## src/rtl/fifo_prog.sv

```systemverilog
// fifo_prog: single-clock synchronous FIFO with programmable almost-full /
// almost-empty thresholds, live fill count and one-cycle overflow/underflow
// pulses. Define FIFO_FWFT_EN to select first-word-fall-through reads;
// leaving it undefined selects the standard registered read port.
module fifo_prog #(
    parameter int unsigned WIDTH = 16,
    parameter int unsigned DEPTH = 32
) (
    input  logic                       clk,
    input  logic                       rst_n,
    input  logic                       wr_en,
    input  logic [WIDTH-1:0]           wr_data,
    output logic                       fifo_full,
    input  logic                       rd_en,
    output logic [WIDTH-1:0]           rd_data,
    output logic                       fifo_empty,
    input  logic [$clog2(DEPTH):0]     af_thresh,
    input  logic [$clog2(DEPTH):0]     ae_thresh,
    output logic                       almost_full,
    output logic                       almost_empty,
    output logic [$clog2(DEPTH):0]     fifo_count,
    output logic                       overflow,
    output logic                       underflow
);

    localparam int unsigned AW = $clog2(DEPTH);
    localparam int unsigned CW = AW + 1;

    logic [WIDTH-1:0] mem [DEPTH];
    logic [AW-1:0]    wr_ptr;
    logic [AW-1:0]    rd_ptr;
    logic [CW-1:0]    count_nxt_c;
    logic             wr_acc_c;
    logic             rd_acc_c;

    // Accept decisions look only at the registered flags
    assign wr_acc_c = wr_en && !fifo_full;
    assign rd_acc_c = rd_en && !fifo_empty;

    // Next occupancy; flags are derived from it so they line up with fifo_count
    always_comb begin
        count_nxt_c = fifo_count;
        if (wr_acc_c && !rd_acc_c) begin
            count_nxt_c = fifo_count + CW'(1);
        end else if (rd_acc_c && !wr_acc_c) begin
            count_nxt_c = fifo_count - CW'(1);
        end
    end

    // Pointers, count, status flags and error pulses
    always_ff @(posedge clk or negedge rst_n) begin
        if (!rst_n) begin
            wr_ptr       <= '0;
            rd_ptr       <= '0;
            fifo_count   <= '0;
            fifo_full    <= 1'b0;
            fifo_empty   <= 1'b1;
            almost_full  <= 1'b0;
            almost_empty <= 1'b1;
            overflow     <= 1'b0;
            underflow    <= 1'b0;
        end else begin
            if (wr_acc_c) begin
                wr_ptr <= wr_ptr + AW'(1);
            end
            if (rd_acc_c) begin
                rd_ptr <= rd_ptr + AW'(1);
            end
            fifo_count   <= count_nxt_c;
            fifo_full    <= (count_nxt_c == CW'(DEPTH));
            fifo_empty   <= (count_nxt_c == '0);
            almost_full  <= (count_nxt_c >= af_thresh);
            almost_empty <= (count_nxt_c <= ae_thresh);
            overflow     <= wr_en && fifo_full;
            underflow    <= rd_en && fifo_empty;
        end
    end

    // Storage array; contents are intentionally not reset
    always_ff @(posedge clk) begin
        if (wr_acc_c) begin
            mem[wr_ptr] <= wr_data;
        end
    end

`ifdef FIFO_FWFT_EN
    // Head word falls through; zero while empty so reset reads back as 0
    assign rd_data = fifo_empty ? '0 : mem[rd_ptr];
`else
    // Registered read port; holds until the next accepted read
    always_ff @(posedge clk or negedge rst_n) begin
        if (!rst_n) begin
            rd_data <= '0;
        end else if (rd_acc_c) begin
            rd_data <= mem[rd_ptr];
        end
    end
`endif

endmodule

```

## config.mk

```make
export PLATFORM = asap7
export DESIGN_NAME = fifo_prog
export DESIGN_NICKNAME = d
export VERILOG_FILES = /design/src/rtl/fifo_prog.sv
export SDC_FILE = /design/constraint.sdc
export NUM_CORES = 1
export LEC_CHECK = 0
export BUFFER_PORTS_ARGS = -buffer_cell BUFx3_ASAP7_75t_R
export CORE_MARGIN = 0.5
export CORE_UTILIZATION = 30
export CORNER = BC
export CTS_CLUSTER_SIZE = 28
export DETAILED_ROUTE_END_ITERATION = 8
export MAX_ROUTING_LAYER = M5
export PLACE_DENSITY = 0.49
export SLEW_MARGIN = 20
export SYNTH_ARGS = -nofsm -noshare
export SYNTH_HDL_FRONTEND = slang
export SYNTH_SLANG_ARGS = --single-unit
export TNS_END_PERCENT = 20
```

## constraint.sdc

```tcl
# times in ps, capacitances in fF
create_clock -name clk -period 550 [get_ports clk]
set_input_delay 27.5 -clock clk [delete_from_list [all_inputs] [get_ports clk]]
set_output_delay 27.5 -clock clk [all_outputs]
set_load 2 [all_outputs]
```

==> impl_metrics.py <==
metrics = {
    "outcome": {
        "status": "complete, no violations",
    },
    "floorplanning": {
        "die_x_um": 36.4,
        "ioPinCount": 60,
        "die-area_mm2": 0.00132,
        "rows": 130,
        "design.core.area_mm2": 0.00124,
        "die_h_um": 36.4,
        "start_util": 0.303,
    },
    "clock_network": {
        "cts_sinks": 550,
        "postCtsSetupRepairBufs": 0,
        "cts_tree": "done",
        "path_clk_slew_ps": 16,
        "cts-root-buf": "BUFx8",
        "cts_resized": 0,
        "clock_latency_ps": 84,
        "cts_htree_levels": 1,
        "cts_made_buffers": 29,
        "clk_path_buf_depth": 3,
    },
    "power": {
        "powerDensity_mw_per_mm2": 21600,
        "peakVddDrop_v": 0.00480,
        "leakage_uw": 0.238,
    },
    "routing": {
        "wl_um": 9580,
        "wl_per_cell_um": 2.88,
        "vias_per_cell": 7.62,
        "vias": 25300,
        "drtIter0Drc": 434,
        "antenna_left": 0,
        "drt_first_pass_iters": 7,
        "route.detailed.drc": 0,
    },
    "sta": {
        "setup_viol": 0,
        "relSlewSlack": 0.229,
        "min_period_ps": 390,
        "clock_skew_ps": 12.2,
        "tightest_slew_ps": 247,
        "fin_crit_sh": 0.710,
        "whs_ps": 3.45,
        "grt_setup_unrepaired": "no",
        "drv_slew": 0,
        "max_freq_mhz": 2560,
        "final_hold_viol_count": 0,
        "setup_tns_ps": 0,
    },
    "setup_path": {
        "end_kind": "register",
        "r2r_slack_ps": 160,
        "startpoint_type": "register",
        "crit_arrival_ps": 463,
        "path_max_fanout": 74,
        "cp.required_ps": 622,
        "critPathKind": "register to register",
    },
    "finish": {
        "multi_input_area_um2": 180,
        "layout.area.seq_um2": 164,
        "nFillCells": 5845,
        "area.growth.synth_to_final_pct": 5.17,
        "antenna_cells": 0,
        "drive_gt1_frac": 0.230,
        "finish.net_count": 3004,
    },
    "grt": {
        "grt_max_degree": 105,
        "grt_usage": 0.110,
        "grt_first_pass_wirelength_um": 13700,
        "grt_pass1_vias": 21400,
        "overflow": 0,
    },
    "place": {
        "portBuffers": 59,
        "dpl.hpwl_um": 5400,
        "gp_congestion": 0.598,
    },
    "worst_hold_path": {
        "hold_class": "input port to register",
    },
    "synth": {
        "yosysUniqueCellTypes": 35,
        "ys_seq_elements": 550,
        "ys_seq_area_frac": 0.436,
        "synth.avg_cell_area_um2": 0.125,
        "yosys_warnings": 1,
        "syn-cell-area_um2": 376,
        "netlist_instances": 2999,
    },
    "job": {
        "maxCapViolations": 0,
    },
}
-- worst paths after layout --
path	from	end	depth (start not counted)
setup reg to reg	rd_ptr[0]	rd_data[9]	7
hold reg to reg	mem[20][5]	mem[20][5]	2
setup / recovery	rd_ptr[0]	rd_data[9]	7
max in group asynchronous	rst_n	fifo_empty	5
hold / removal	wr_data[2]	mem[31][2]	3
min in group asynchronous	rst_n	fifo_count[1]	5
-- Yosys cell counts --
library cell / n / area (um2)
DFFHQNx1: 512 / 149
AO21x1: 461 / 40.3
NOR2x1: 411 / 36.0
NAND2x1: 320 / 28.0
INVx1: 259 / 11.3
OA211x2: 246 / 28.7
BUFx2: 236 / 17.2
OR3x1: 118 / 10.3
OA21x2: 113 / 11.5
AND2x2: 70 / 6.12
AND3x1: 66 / 5.77
DFFASRHQNx1: 38 / 14.4
OR4x1: 33 / 3.37
OAI21x1: 27 / 3.15
BUFx3: 20 / 1.75
XNOR2x2: 15 / 2.41
AND4x1: 11 / 1.12
OR2x2: 8 / 0.700
BUFx4f: 5 / 0.583
BUFx6f: 5 / 0.729
INVx2: 4 / 0.233
AND5x1: 3 / 0.350
MAJx2: 3 / 0.394
AO221x1: 2 / 0.292
OAI22x1: 2 / 0.292
XNOR2x1: 2 / 0.350
AO32x1: 1 / 0.117
AOI22x1: 1 / 0.146
BUFx12f: 1 / 0.262
INVx3: 1 / 0.0729
NAND2x2: 1 / 0.146
NOR3x1: 1 / 0.160
OA22x2: 1 / 0.146
OR5x1: 1 / 0.117
TIEHIx1: 1 / 0.0437
-- what timing repair did --
| action | CTS | global route |
|---|---|---|
| hold buffers | 75 | 0 |
| setup endpoints to repair | 0 | 0 |
| hold endpoints to repair | 544 | 0 |
-- stage by stage --
stage           util  total power (uW)  instances  setup WS (ps)  area (um2)
2_1_floorplan      -              6930       3036            326         378
3_3_place_gp   0.302              7390       3175            206         374
3_5_place_dp   0.302              7380       3176            211         374
4_1_cts        0.316              8530       3305            198         392
5_1_grt        0.319              8820       3321            178         395
6_report       0.319              8530       3321            160         395
-- state kept, by name (all words and copies together) (netlist names) --
name          count
wr_ptr            5
almost_full       1
fifo_count        6
rd_data          16
fifo_full         1
fifo_empty        1
overflow          1
almost_empty      1
underflow         1
rd_ptr            5
mem             512
-- kinds of logic (layout without fill, tap and decap cells) --
family,Yosys count,count (layout),synth area share
AOI/OAI and AO/OA,854,854,0.225
xor gates and xnor gates,17,17,0.00733
adders and majority gates,3,3,0.00105
buffers and inverters,531,490,0.0856
DFF,550,550,0.436
other,1,38,0.000116
and+or+nand+nor,1043,1043,0.245
-- critical path: stages, from the launching register on --
cell and delay, ps:
DFFASRHQNx1 52, BUFx6f 28, BUFx16f 46, OA211x2 62, OR3x1 21, AND3x1 18
OR4x1 27, OA211x2 28
-- power breakdown --
group	switching, uW	internal, uW	leakage (uW)
registers	607	2890	0.0788
clock network	560	584	0.0117
logic	1750	2150	0.148
total	2910	5620	0.238
-- cells in the final DEF, fill, tap and decap left out, types with 66 or more instances in the layout --
cell,Yosys,routed
AND2x2,70,70
OA211x2,246,246
NAND2x1,320,320
DFFHQNx1,512,512
BUFx3,20,72
BUFx2,236,79
NOR2x1,411,411
OA21x2,113,113
AO21x1,461,461
OR3x1,118,118
INVx1,259,257
AND3x1,66,66
-- area by class of cell --
cell class	count	area share
well taps	326	0.0240
repair buffers	172	0.0422
tie cells	38	0.00420
inverters	264	0.0295
flip-flops and latches	550	0.414
clock inverters	12	0.00258
multi-input cells	1917	0.455
clock buffers	42	0.0280
-- per-layer routing --
metal	wire, um	GRT usage	vias to the layer above
M1	-	-	9789
M3	4440	0.166	922
M5	130	0.0104	0
M7	0	-	-
M4	493	0.0105	103
M2	4520	0.226	14500
M6	0	-	0
(Power assumes the default switching activity.)
